**src/rtl/fastserial_rx_fifo.sv**
```systemverilog
// Byte FIFO from the FTDI fast-serial receiver to an Avalon-ST sink; first-word fall-through.
// Optional `RXFIFO_DROP_COUNT_EN adds a saturating dropped-byte counter on o_drop_count.
module fastserial_rx_fifo #(
  parameter int unsigned DATA_W     = 8,
  parameter int unsigned DEPTH_LOG2 = 4
) (
  input  logic                  i_clk,
  input  logic                  i_reset,
  input  logic [DATA_W-1:0]     i_data,
  input  logic                  i_wr,
  output logic [DATA_W-1:0]     o_data,
  output logic                  o_valid,
  input  logic                  i_ready,
  output logic [DEPTH_LOG2:0]   o_count,
  output logic                  o_empty,
  output logic                  o_full,
  output logic                  o_overflow,
  input  logic                  i_clr_overflow
`ifdef RXFIFO_DROP_COUNT_EN
  ,
  output logic [7:0]            o_drop_count
`endif
);

  localparam logic [DEPTH_LOG2:0] DEPTH = (DEPTH_LOG2+1)'(1 << DEPTH_LOG2);

  logic [DATA_W-1:0]   mem_q [1 << DEPTH_LOG2];
  logic [DEPTH_LOG2:0] wr_ptr_q, wr_ptr_d;
  logic [DEPTH_LOG2:0] rd_ptr_q, rd_ptr_d;
  logic                overflow_q, overflow_d;
  logic [DEPTH_LOG2:0] count;
  logic                full, empty, pop, push, drop;

  assign count = wr_ptr_q - rd_ptr_q;
  assign full  = (count == DEPTH);
  assign empty = (count == '0);
  assign pop   = !empty && i_ready;
  // A pop in the same cycle frees the slot, so a full FIFO still accepts that write.
  assign push  = i_wr && (!full || pop);
  assign drop  = i_wr && full && !pop;

  always_comb begin
    wr_ptr_d   = wr_ptr_q;
    rd_ptr_d   = rd_ptr_q;
    overflow_d = overflow_q;
    if (push) wr_ptr_d = wr_ptr_q + 1'b1;
    if (pop)  rd_ptr_d = rd_ptr_q + 1'b1;
    if (drop)
      overflow_d = 1'b1;
    else if (i_clr_overflow)
      overflow_d = 1'b0;
  end

  always_ff @(posedge i_clk) begin
    if (i_reset) begin
      wr_ptr_q   <= '0;
      rd_ptr_q   <= '0;
      overflow_q <= 1'b0;
    end else begin
      wr_ptr_q   <= wr_ptr_d;
      rd_ptr_q   <= rd_ptr_d;
      overflow_q <= overflow_d;
    end
  end

  always_ff @(posedge i_clk) begin
    if (push && !i_reset) mem_q[wr_ptr_q[DEPTH_LOG2-1:0]] <= i_data;
  end

`ifdef RXFIFO_DROP_COUNT_EN
  logic [7:0] drop_cnt_q, drop_cnt_d;

  always_comb begin
    drop_cnt_d = drop_cnt_q;
    if (drop) begin
      if (i_clr_overflow)
        drop_cnt_d = 8'd1;
      else if (drop_cnt_q != '1)
        drop_cnt_d = drop_cnt_q + 8'd1;
    end else if (i_clr_overflow) begin
      drop_cnt_d = '0;
    end
  end

  always_ff @(posedge i_clk) begin
    if (i_reset) drop_cnt_q <= '0;
    else         drop_cnt_q <= drop_cnt_d;
  end

  assign o_drop_count = drop_cnt_q;
`endif

  assign o_data     = mem_q[rd_ptr_q[DEPTH_LOG2-1:0]];
  assign o_valid    = !empty;
  assign o_empty    = empty;
  assign o_full     = full;
  assign o_count    = count;
  assign o_overflow = overflow_q;

endmodule

```
**config.mk**
```make
export PLATFORM = ihp-sg13g2
export DESIGN_NAME = fastserial_rx_fifo
export DESIGN_NICKNAME = d
export VERILOG_FILES = /design/src/rtl/fastserial_rx_fifo.sv
export SDC_FILE = /design/constraint.sdc
export NUM_CORES = 1
export LEC_CHECK = 0
export BUFFER_PORTS_ARGS = -buffer_cell sg13g2_buf_1
export CAP_MARGIN = 10
export CORE_MARGIN = 20
export CORE_UTILIZATION = 40
export DETAILED_ROUTE_END_ITERATION = 16
export SETUP_SLACK_MARGIN = 0.2
export SYNTH_ARGS = -nofsm -noshare
export SYNTH_HDL_FRONTEND = slang
export SYNTH_SLANG_ARGS = --single-unit
```
**constraint.sdc**
```tcl
create_clock -name i_clk -period 1.5 [get_ports i_clk]
set_input_delay 0.225 -clock i_clk [delete_from_list [all_inputs] [get_ports i_clk]]
set_output_delay 0.225 -clock i_clk [all_outputs]
set_load 0.005 [all_outputs]
```
==> After elaboration in Yosys (flattened, before gate mapping) <==
Memories as Yosys holds them, arrays and structs flattened. A register that Yosys moved wholly into a read port is not among the register bits.
Index checks and enable logic that the tools add are counted.
{ "word_totals": {"mem_bits_rw": 128, "memories": 1, "reg_bits": 11, "in_bits": 13, "out_inout_bits": 17, "word_cells": 26} }
{ "op_classes": {"reduce_logical": 12, "eq_ne": 1, "addsub": 3, "n_mux": 6} }
{ "mem_list": {"columns": ["memory", "words", "width", "read_ports", "rd_clocked_by_memory_dff", "wr", "line_no", "text"], "rows": [
  ["mem_q", 16, 8, 1, 1, 1, "27", "logic [DATA_W-1:0] mem_q [1 << DEPTH_LOG2];"]
]} }
{ "op_table": {"columns": ["op", "n"], "rows": [
  ["$add A5 B1 Y5 const B", 2],
  ["$mux W4", 2],
  ["$eq A5 B5 Y1 const B", 1],
  ["$logic_and A1 B1 Y1", 5],
  ["$logic_not A5 Y1", 1],
  ["$sub A5 B5 Y5", 1],
  ["$logic_not A1 Y1", 4],
  ["$mux W1", 4],
  ["$reduce_bool A2 Y1", 1],
  ["$logic_or A1 B1 Y1", 1]
]} }

==> Depth between registers and ports, before layout <==
Gate-level depths: netlist (run 1).
{ "depth": {"word_depth": 9, "mapped_depth": 11, "ltp_nobuf": 7} }

==> Worst setup path before layout (run 1) <==
No wires, ideal clock.
{ "synth_path": {"kind": "flip-flop to flip-flop", "from": "register rd_ptr_q[0]", "to": "memory mem_q[12][0]", "t_arrival_ns": 1.412, "period_less_slack_ns": 1.534, "stages_incl_launch_ff": 12, "required_time_ns": 1.378, "slack_ns": -0.034, "setup_ns": 0.122, "cell_sequence": "dfrbpq_1 -> buf_8 -> nor2b_2 -> and3_1 -> buf_8 -> nor4_1 -> nor3_2 -> nor2_1 -> buf_4 -> nor4_2 -> buf_4 -> mux2_1"} }
{ "synth_via": {"elab_chain_cells": 9} }
{ "synth_lines": {"columns": ["element", "line_no", "text"], "rows": [
  ["start: declaration", "29", "logic [DEPTH_LOG2:0] rd_ptr_q, rd_ptr_d;"],
  ["start signal: assignment", "61", "rd_ptr_q <= rd_ptr_d;"],
  ["$sub A5 B5 Y5 *", "34", "assign count = wr_ptr_q - rd_ptr_q;"],
  ["$logic_not A5 Y1", "36", "assign empty = (count == '0);"],
  ["$logic_not A1 Y1", "37", "assign pop = !empty && i_ready;"],
  ["$logic_and A1 B1 Y1", "37", null],
  ["$logic_or A1 B1 Y1 *", "39", "assign push = i_wr && (!full || pop);"],
  ["$logic_and A1 B1 Y1 *", "39", null],
  ["$logic_and A1 B1 Y1 *", "67", "if (push && !i_reset) mem_q[wr_ptr_q[DEPTH_LOG2-1:0]] <= i_data;"],
  ["$mux W1 *", "67", null],
  ["$mux W1 (not written as such) *", "67", null],
  ["end: declaration", "27", null]
]} }
Every way passes the cells marked *; elsewhere a longest branch is shown, timed or not.

==> Final worst setup path (run 1) <==
{ "layout_path": {"from": "register rd_ptr_q[2]", "to": "memory mem_q[7][7]"} }
Same word-level chain as after synthesis.

==> out/results.tsv, run 1 <==
stage	metric	value	unit
status	status	finished with violations	
status	violations	fanout limit, setup timing	
finish	final_layout_size_suffix_gt1_frac	0.208	
timing	finClkSkew	0.00544	ns
critical_path	critPathMaxFanout	8	
run	cap_violations	0	
die	initial_utilization	0.409	
synthesis	synth_common_cells	dfrbpq_1, mux2_1, mux4_1	
timing	post-route-period-util	1.08	
timing	setup_violations	106	
routing	wl	23.0	mm
critical_path	path_common_cell	buf_2	
hold_path	hp-class	input port to register	
critical_path	start_kind	register	
synthesis	postSynthCellCount	488	
critical_path	max_stage_delay	0.19	ns
global_route	grt_max_degree	17	
finish	multi_input_area	5160	um2
die	ios	30	
global_route	grt_util_all_layers	0.0657	
routing	firstDrtPassIters	4	
finish	num-nets-final	799	
timing	worst_slack	-0.125	ns
place	dp_hpwl	16.4	mm
timing	hold_viol_final	0	
timing	min_period	1.63	ns
finish	final_area	17000	um2
clock_tree	clk_pin_slew	0.03	ns
critical_path	arrival	1.87	ns
clock_tree	cts_sinks	143	
synthesis	ys.flop_type	dfrbpq_1	
die	num_rows	46	
pwr	p_leak	1.01	uW
place	gp_congestion	0.490	
synthesis	yosysMostFrequentCell	dfrbpq_1	
clock_tree	htree_levels	5	
place	io_buffers	29	
clock_tree	cts_inserted_buffers	49	
routing	ant_nets	0	
global_route	antenna_found_initial	0	
die	core	30900	um2
routing	wl_per_cell	28.8	um
finish	fillers	1563	
finish	syn_to_final_growth	34.3	%
timing	tightest_slew	0.283	ns
clock_tree	clk_latency	0.38	ns
pwr	peakVddDrop	21100	uV
timing	drv_fanout	1	
synthesis	synth_top_cell_by_area	dfrbpq_1	
routing	drtIter0Drc	181	
synthesis	syn_area_per_cell	25.9	um2
routing	drc	0	
place	dpl_cell_area	14400	um2
clock_tree	cts_hold_buffers	0	
global_route	grt_pass1_vias	5033	
critical_path	crit_slowest_cell	dfrbpq_2	
synthesis	ys_ff_latch	143	
critical_path	critPathKind	register to register	
finish	diodes	0	
global_route	grt_pass1_wl	35.7	mm
die	die_area	47400	um2
die	die_x	218	um
global_route	grt_overflow	0	
synthesis	synth.distinct_cells	33	
routing	via_count	4442	
critical_path	path_buf_inv	6	
synthesis	synthesis.area	12600	um2
die	die_y	218	um
timing	maxSlewViolCount	0	
finish	fin_cells	799	
critical_path	endpoint_kind	register	
critical_path	worstPathCellList	nand2b_2 > buf_2 > buf_1 > buf_1 > nand3_1 > a22oi_1 > nor3_2 > buf_2 > or2_1 > nand4_1 > buf_2 > buf_8 > mux2_1	
critical_path	crit_required	1.74	ns
place	pre_cts_ws	-0.263	ns
place	dp_cells	703	
synthesis	yosysWarnings	1	
routing	vias_per_cell	5.56	
clock_tree	cts_tree	built	
timing	grt_setup_unrepaired	true	
clock_tree	cts_buffer_depth	3	
synthesis	synth_top_cell_area_share	0.554	
clock_tree	root_buffer	buf_8	
synthesis	seq_area_frac_synth	0.554	
synthesis	synth.area.top_cells	dfrbpq_1, mux2_1, mux4_1, buf_4, buf_1	
die	taps	0	
pwr	powerDensity	718	nW/um2
timing	fmax	615	MHz
critical_path	critPathTopFamily	buffers and inverters	
timing	relSlewSlack	0.887	
pwr	power	12200	uW
finish	regArea	7020	um2
==> cell usage in the layout (no fill, tap or decap), drive strengths merged <==
master,synthesis,routed
xnor2,12,12
nor2b,6,6
and3,1,1
inv,7,22
tiehi,1,143
buf,54,208
or3,1,1
nand3b,2,2
a22oi,2,2
dfrbpq,143,143
mux4,40,40
a21o,1,1
nor3,11,11
nor2,19,19
nand2b,4,4
nand3,7,7
nand4,5,5
and2,4,4
xor2,5,5
mux2,129,129
o21ai,10,10
nor4,4,4
or2,1,1
a21oi,6,6
or4,2,2
nand2,11,11
==> area by class of cell <==
type / instances / area share
Clock buffer: 49 / 0.0886
Clock inverter: 15 / 0.00481
Inverter: 7 / 0.00235
Multi-Input combinational cell: 283 / 0.304
Sequential cell: 143 / 0.413
Tie cell: 143 / 0.0611
Timing Repair Buffer: 159 / 0.126
==> flip-flops by register name, indices dropped and copies added (netlist names), named ones only <==
signal	cells
mem_q	128
o_overflow	1
rd_ptr_q	5
wr_ptr_q	5
==> where the power goes <==
part / switching [uW] / total (uW) / internal [uW]
logic: 724 / 1840 / 1120
registers: 129 / 5770 / 5640
clock network: 1390 / 4580 / 3190
total: 2240 / 12200 / 9950
==> per-layer routing <==
layer / up-vias / GRT usage / routed length [um]
Metal4: 0 / 0 / 85
Metal1: 2384 / - / -
Metal2: 2036 / 0.164 / 12900
Metal5: - / 0 / 0
Metal3: 22 / 0.105 / 10100
==> worst reg2reg max path, stage delays in order, from the launching register on <==
cell	delay [ns]
dfrbpq_2	0.19
nand2b_2	0.12
buf_2	0.09
buf_1	0.06
buf_1	0.07
nand3_1	0.04
a22oi_1	0.08
nor3_2	0.11
buf_2	0.12
or2_1	0.12
nand4_1	0.13
buf_2	0.12
buf_8	0.10
mux2_1	0.16
==> final timing paths <==
kind | cells after the start | from | end | slack [ns]
worst min register to register | 1 | mem_q[4][4] | mem_q[4][4] | 0.31
worst max register to register | 13 | rd_ptr_q[2] | mem_q[7][7] | -0.13
worst max-delay path | 13 | rd_ptr_q[2] | mem_q[7][7] | -0.13
worst min-delay path | 3 | i_wr | o_overflow | 0.08
==> cell families (layout without fill, tap and decap cells) <==
group | count (synthesis) | count (layout) | synth area share
AOI/OAI and AO/OA | 19 | 19 | 0.0142
xor gates and xnor gates | 17 | 17 | 0.0195
buffers and inverters | 61 | 230 | 0.0479
DFF | 143 | 143 | 0.554
muxes | 169 | 169 | 0.306
other | 1 | 143 | 0.000574
and+or+nand+nor | 78 | 78 | 0.0581
==> metrics by stage <==
stage,hold WS (ns),util,TNS (ns)
final,0.0826,0.550,-6.53
after detailed placement,0.310,0.465,-5.10
after CTS,0.0729,0.540,-2.30
after floorplan,0.299,-,0
after global routing,0.0842,0.550,-16.33
after global placement,0.308,0.465,-3.40
==> timing repair <==
item	4_1_cts	5_1_grt
setup endpoints to repair	155	159
setup buffers	25	7
pin swaps	24	22
hold endpoints to repair	0	0
gates resized for setup	74	38
Power figures use the tool's default switching activity.
==> run 2: changes to the inputs <==
--- a/config.mk
+++ b/config.mk
@@ -5,6 +5,7 @@
 export SDC_FILE = /design/constraint.sdc
 export NUM_CORES = 1
 export LEC_CHECK = 0
+export ABC_AREA = 1
 export BUFFER_PORTS_ARGS = -buffer_cell sg13g2_buf_1
 export CAP_MARGIN = 10
 export CORE_MARGIN = 20
==> run 2 against run 1 <==
Compared with the run above: the flow still finishes with violations (fanout limit, setup timing); non-clock buffer count rose by 42; sequential power hardly changed; total power shrank 2.2%; sequential share of layout area down 3.0 points; count of clock-buffer cells in the layout did not move; die area increased by 6.0%; combinational power shrank 14%; core utilization about the same; flip-flop and latch count unchanged; global-route usage rose by 1.0 points; cell area grew 8.0%; synthesized cell count rose by 83%; critical endpoint is now o_count[2]; largest power group unchanged.
==> out/results.tsv, run 2 <==
stage	metric	value	unit	change
status	status	finished with violations		
status	violations	fanout limit, setup timing		
critical_path	critPathKind	register to output pin		
critical_path	crit_required	1.27	ns	-0.47 ns
critical_path	worstPathCellList	inv_8 > nand2_2 > a21oi_2 > xnor2_1 > buf_1 > buf_1 > buf_1 > buf_1 > buf_1 > buf_1 > buf_1 > inv_1 > buf_2		
hold_path	hold_start	i_clr_overflow		
finish	final_area	18300	um2	+8.0%
routing	via_count	6688		+51%
synthesis	synth_top_cell_area_share	0.516		-0.0379
timing	finalSetupTns	-14.23	ns	-7.70 ns
clock_tree	root_buffer	buf_8		
routing	firstDrtPassIters	4		unchanged
synthesis	postSynthCellCount	891		+83%
finish	syn_to_final_growth	35.1	%	
synthesis	synth_common_cells	nand2_1, dfrbpq_1, nand3_1		
global_route	antenna_found_initial	0		unchanged
routing	wl	28.5	mm	+24%
hold_path	hp-class	input port to register		
die	core	33400	um2	+8.0%
synthesis	ys.flop_type	dfrbpq_1		
timing	worst_slack	-0.158	ns	-0.0328 ns
place	io_buffers	29		unchanged
global_route	grt_pass1_wl	43.9	mm	+23%
routing	drtIter0Drc	289		+60%
die	die_area	50300	um2	+6.0%
critical_path	r2r_setup_slack	-0.15	ns	-0.02 ns
timing	setup_violations	144		+36%
timing	grt_setup_unrepaired	true		
timing	min_period	1.66	ns	+0.0328 ns
run	cap_violations	0		unchanged
synthesis	seq_area_frac_synth	0.516		-0.0379
synthesis	ys_ff_latch	143		unchanged
clock_tree	cts_sinks	143		unchanged
clock_tree	cts_tree	built		
timing	fmax	603	MHz	-2.0%
critical_path	arrival	1.43	ns	-0.44 ns
synthesis	synth_top_cell_by_area	dfrbpq_1		
synthesis	synth.distinct_cells	27		-18%
die	taps	0		unchanged
timing	finClkSkew	0.00597	ns	+0.000532 ns
finish	final_common_cell	tiehi		
critical_path	critical_path.startpoint	wr_ptr_q[0]		
place	dp_hpwl	20.7	mm	+26%
finish	final_layout_size_suffix_gt1_frac	0.237		+0.0288
die	num_rows	48		+4.3%
synthesis	synthesis.area	13600	um2	+7.3%
die	die_y	224	um	+2.9%
clock_tree	cts_hold_buffers	0		unchanged
finish	num-nets-final	1230		+54%
routing	vias_per_cell	5.44		-2.2%
critical_path	endpoint_kind	output pin		
clock_tree	cts_buffer_depth	3		unchanged
critical_path	crit_slowest_cell	dfrbpq_2		
place	gp_congestion	0.507		+3.3%
timing	relSlewSlack	0.866		-0.0217
global_route	grt_max_degree	17		unchanged
timing	maxSlewViolCount	0		unchanged
synthesis	yosysMostFrequentCell	nand2_1		
timing	drv_fanout	1		unchanged
synthesis	yosysWarnings	1		unchanged
synthesis	syn_area_per_cell	15.2	um2	-41%
timing	post-route-period-util	1.11		+0.0218
die	die_x	224	um	+2.9%
finish	final_cell_mix	tiehi, nand2_1, dfrbpq_1		
die	ios	30		unchanged
critical_path	start_kind	register		
critical_path	max_stage_delay	0.21	ns	+0.02 ns
clock_tree	htree_levels	5		unchanged
global_route	grt_overflow	0		unchanged
routing	wl_per_cell	23.2	um	-20%
finish	largest_reg_flops	128		unchanged
routing	drc	0		unchanged
timing	hold_viol_final	0		unchanged
pwr	peakVddDrop	15800	uV	-25%
routing	ant_nets	0		unchanged
global_route	grt_pass1_vias	6596		+31%
critical_path	reg2reg_from	wr_ptr_q[0]		
synthesis	synth.area.top_cells	dfrbpq_1, nand2_1, nand3_1, o21ai_1, a21oi_1		
timing	tightest_slew	0.337	ns	+0.0544 ns
die	initial_utilization	0.407		-0.00253
global_route	grt_util_all_layers	0.0759		+0.0101
clock_tree	cts_inserted_buffers	49		unchanged
place	dpl_cell_area	15600	um2	+8.5%
pwr	p_leak	1.06	uW	+5.3%
critical_path	critPathMaxFanout	2		-6
clock_tree	clk_pin_slew	0.03	ns	about the same
pwr	powerDensity	650	nW/um2	-9.4%
finish	diodes	0		unchanged
clock_tree	clk_latency	0.37	ns	about the same
critical_path	path_common_cell	buf_1		
-- run 2: changes by cell type after synthesis, moves of 46 or more --
cell and delta:
mux2_1 -129, inv_1 +60, nand3_1 +128, nand2_1 +189, o21ai_1 +111, a21oi_1 +46
-- run 2: area by class of cell --
type / instances / area [um2]
Fill cell: 1862 / 15000
Sequential cell: 143 / 7020
Multi-Input combinational cell: 606 / 5570
Timing Repair Buffer: 201 / 2670
Clock buffer: 49 / 1500
Tie cell: 143 / 1040
Inverter: 73 / 450
Clock inverter: 15 / 81.6
-- run 2: final timing paths --
kind | end | cells past startpoint
max | o_count[2] | 13
min | o_overflow | 3
max reg2reg | mem_q[4][0] | 16
min reg2reg | mem_q[10][4] | 2
-- run 2: per-stage QoR --
stage | setup WS, ns | power, uW | utilization | hold slack, ns | cells
3_5_place_dp | -0.116 | 7020 | 0.467 | 0.276 | 1128
5_1_grt | -0.285 | 12300 | 0.550 | 0.0251 | 1230
3_3_place_gp | -0.0497 | 7000 | 0.467 | 0.273 | 1128
4_1_cts | -0.152 | 11800 | 0.537 | 0.0384 | 1221
2_1_floorplan | 0.0425 | 6500 | - | 0.263 | 1033
6_report | -0.158 | 11900 | 0.550 | 0.0544 | 1230
-- run 2: repair_timing --
item	in CTS	in global routing
endpoints found under the setup margin	154	159
pin swaps	42	35
setup buffers	29	9
gates resized for setup	106	68
-- run 2: logic make-up (layout without fill, tap and decap cells) --
group,after synthesis,count (layout),synth area share
XOR/XNOR,6,6,0.00642
AND/OR/NAND/NOR,425,425,0.262
flip-flops,143,143,0.516
other,1,143,0.000535
AO/OA/AOI/OAI,175,175,0.117
buffers and inverters,141,338,0.0978
-- run 2: per-layer routing --
layer | vias up | part of all wire | wire, um | global-route usage
Metal5 | - | 0 | 0 | 0
Metal4 | 0 | 0.024 | 683 | 0.000784
Metal3 | 139 | 0.46 | 13000 | 0.126
Metal2 | 2992 | 0.52 | 14800 | 0.183
Metal1 | 3557 | - | - | -
-- run 2: power by group --
group / internal [uW] / total, uW / switching (uW)
registers: 5610 / 5740 / 132
clock network: 3190 / 4600 / 1410
logic: 730 / 1580 / 850
-- run 2: worst max-delay path: cells and delay by family (launching register included) --
family | cells | cell delay, ns
and+or+nand+nor | 1 | 0.05
buffers and inverters | 10 | 0.60
DFF | 1 | 0.21
AOI/OAI and AO/OA | 1 | 0.09
xor gates and xnor gates | 1 | 0.11
==> run 3: changes to the inputs <==
--- a/config.mk
+++ b/config.mk
@@ -9,8 +9,9 @@
 export BUFFER_PORTS_ARGS = -buffer_cell sg13g2_buf_1
 export CAP_MARGIN = 10
 export CORE_MARGIN = 20
-export CORE_UTILIZATION = 40
+export CORE_UTILIZATION = 55
 export DETAILED_ROUTE_END_ITERATION = 16
+export PLACE_DENSITY = 0.78
 export SETUP_SLACK_MARGIN = 0.2
 export SYNTH_ARGS = -nofsm -noshare
 export SYNTH_HDL_FRONTEND = slang
==> run 3 against run 2 <==
Compared with the run above: maximum frequency down 9.3%; core utilization increased by 24 points; sequential share of layout area decreased by 0.88 points; count of clock-buffer cells in the layout is the same; cell area up 2.3%; critical endpoint is now mem_q[11][0]; largest cell class unchanged; the run still ends with fanout limit, setup timing unresolved; non-clock buffer count increased by 6.
==> out/results.tsv, run 3 (synthesis results as in run 2) <==
stage	metric	value	unit	change
place	dp_hpwl	20.2	mm	-2.3%
finish	num-nets-final	1236		+0.49%
status	violations	fanout limit, setup timing		
routing	wl	33.8	mm	+19%
clock_tree	cts_inserted_buffers	49		unchanged
timing	worst_slack	-0.328	ns	-0.170 ns
timing	drv_fanout	1		unchanged
finish	final_common_cell	tiehi		
timing	fmax	547	MHz	-9.3%
clock_tree	htree_levels	5		unchanged
die	core	23700	um2	-29%
hold_path	hp-class	input port to register		
clock_tree	cts_hold_buffers	0		unchanged
global_route	grt_overflow	0		unchanged
timing	post-route-period-util	1.22		+0.113
die	num_rows	40		-17%
place	dp_cells	1117		-0.98%
routing	vias_per_cell	6.00		+10%
place	gp_congestion	0.541		+6.7%
run	cap_violations	0		unchanged
routing	wl_metal2	17.0	mm	+15%
routing	firstDrtPassIters	4		unchanged
pwr	power	12000	uW	+0.91%
routing	via_count	7410		+11%
die	ios	30		unchanged
routing	drtIter0Drc	626		+120%
finish	diodes	0		unchanged
routing	wl_metal3	13.8	mm	+6.3%
pwr	powerDensity	641	nW/um2	-1.4%
finish	largest_reg_flops	128		unchanged
timing	min_period	1.83	ns	+0.170 ns
finish	final_area	18800	um2	+2.3%
finish	final_layout_size_suffix_gt1_frac	0.273		+0.0369
timing	grt_setup_unrepaired	true		
critical_path	endpoint_kind	register		
global_route	antenna_found_initial	0		unchanged
finish	fin_cells	1236		+0.49%
die	taps	0		unchanged
routing	ant_nets	0		unchanged
clock_tree	cts_sinks	143		unchanged
die	initial_utilization	0.574		+0.167
die	die_area	38800	um2	-23%
critical_path	critPathMaxFanout	8		+6
finish	syn_to_final_growth	38.3	%	
pwr	peakVddDrop	8840	uV	-44%
clock_tree	cts_buffer_depth	3		unchanged
finish	final_core_util	0.793		+0.243
die	die_y	197	um	-12%
global_route	grt_max_degree	17		unchanged
critical_path	critPathKind	register to register		
critical_path	crit_required	1.75	ns	+0.48 ns
critical_path	arrival	2.07	ns	+0.64 ns
pwr	p_leak	0.490	uW	-54%
die	die_x	197	um	-12%
critical_path	start_kind	register		
timing	finClkSkew	0.0187	ns	+0.0127 ns
routing	dr_wl_metal4	3.03	mm	+340%
clock_tree	cts_tree	built		
global_route	grt_pass1_vias	6934		+5.1%
clock_tree	clk_latency	0.38	ns	about the same
clock_tree	root_buffer	buf_8		
timing	setup_violations	156		+8.3%
clock_tree	clk_pin_slew	0.03	ns	about the same
timing	relSlewSlack	0.853		-0.0121
place	dpl_cell_area	15400	um2	-1.2%
finish	final_cell_mix	tiehi, dfrbpq_1, nand3_1		
timing	maxSlewViolCount	0		unchanged
global_route	grt_util_all_layers	0.103		+0.0274
timing	hold_viol_final	0		unchanged
status	status	finished with violations		
routing	drc	0		unchanged
place	io_buffers	29		unchanged
global_route	grt_pass1_wl	46.4	mm	+5.5%
routing	wl_per_cell	27.4	um	+18%
timing	tightest_slew	0.367	ns	+0.0305 ns
## run 3: final cells by class
class	count	area, um2
Clock buffer	49	1500
Clock inverter	15	81.6
Fill cell	825	4890
Inverter	73	464
Multi-Input combinational cell	606	5730
Sequential cell	143	7010
Tie cell	143	1040
Timing Repair Buffer	207	2940
## run 3: repair_timing
item                                    in CTS  in global routing
resized for setup                          158                 96
setup buffers                               36                 19
pin swaps                                   39                 67
endpoints found under the setup margin     150                158
## run 3: stage by stage
step / setup TNS [ns] / hold WS (ns) / setup slack [ns]
after floorplan: 0 / 0.263 / 0.0425
after global placement: 0 / 0.273 / 0.0262
after detailed placement: -0.141 / 0.277 / -0.0409
after CTS: -7.34 / 0.0496 / -0.123
after global routing: -49.34 / 0.0482 / -0.466
final: -34.04 / 0.0618 / -0.328
## run 3: path summary, 6_finish.rpt
kind | slack [ns] | endpoint | depth (start not counted) | startpoint
setup / recovery | -0.33 | mem_q[11][0] | 18 | wr_ptr_q[1]
hold reg to reg | 0.28 | mem_q[2][5] | 2 | mem_q[2][5]
setup reg to reg | -0.33 | mem_q[11][0] | 18 | wr_ptr_q[1]
hold / removal | 0.06 | o_overflow | 3 | i_clr_overflow
## run 3: worst max-delay path, cell delays in order (launching register included)
cell,delay [ns]
dfrbpq_1,0.19
inv_2,0.05
nand2_2,0.06
a21oi_2,0.10
nand2_2,0.09
nand3_1,0.07
nand2_1,0.09
nand2_1,0.07
nand2_2,0.07
buf_1,0.08
nand3_1,0.04
nand3_1,0.08
buf_4,0.11
buf_1,0.09
nor3_2,0.13
buf_8,0.14
buf_16,0.09
nand3_1,0.10
nand2_1,0.05
## run 3: per-layer routing
metal   vias up  global-route usage  part of all wire
Metal5        -                   0           0.00071
Metal4        3             0.00285             0.089
Metal3      414               0.161              0.41
Metal2     3436               0.260              0.50
Metal1     3557                   -                 -
## run 3: report_power, final
part,switching [uW],total [uW],internal (uW)
Clock,1440,4630,3190
Combinational,903,1640,737
Sequential,151,5760,5610
Total,2490,12000,9530
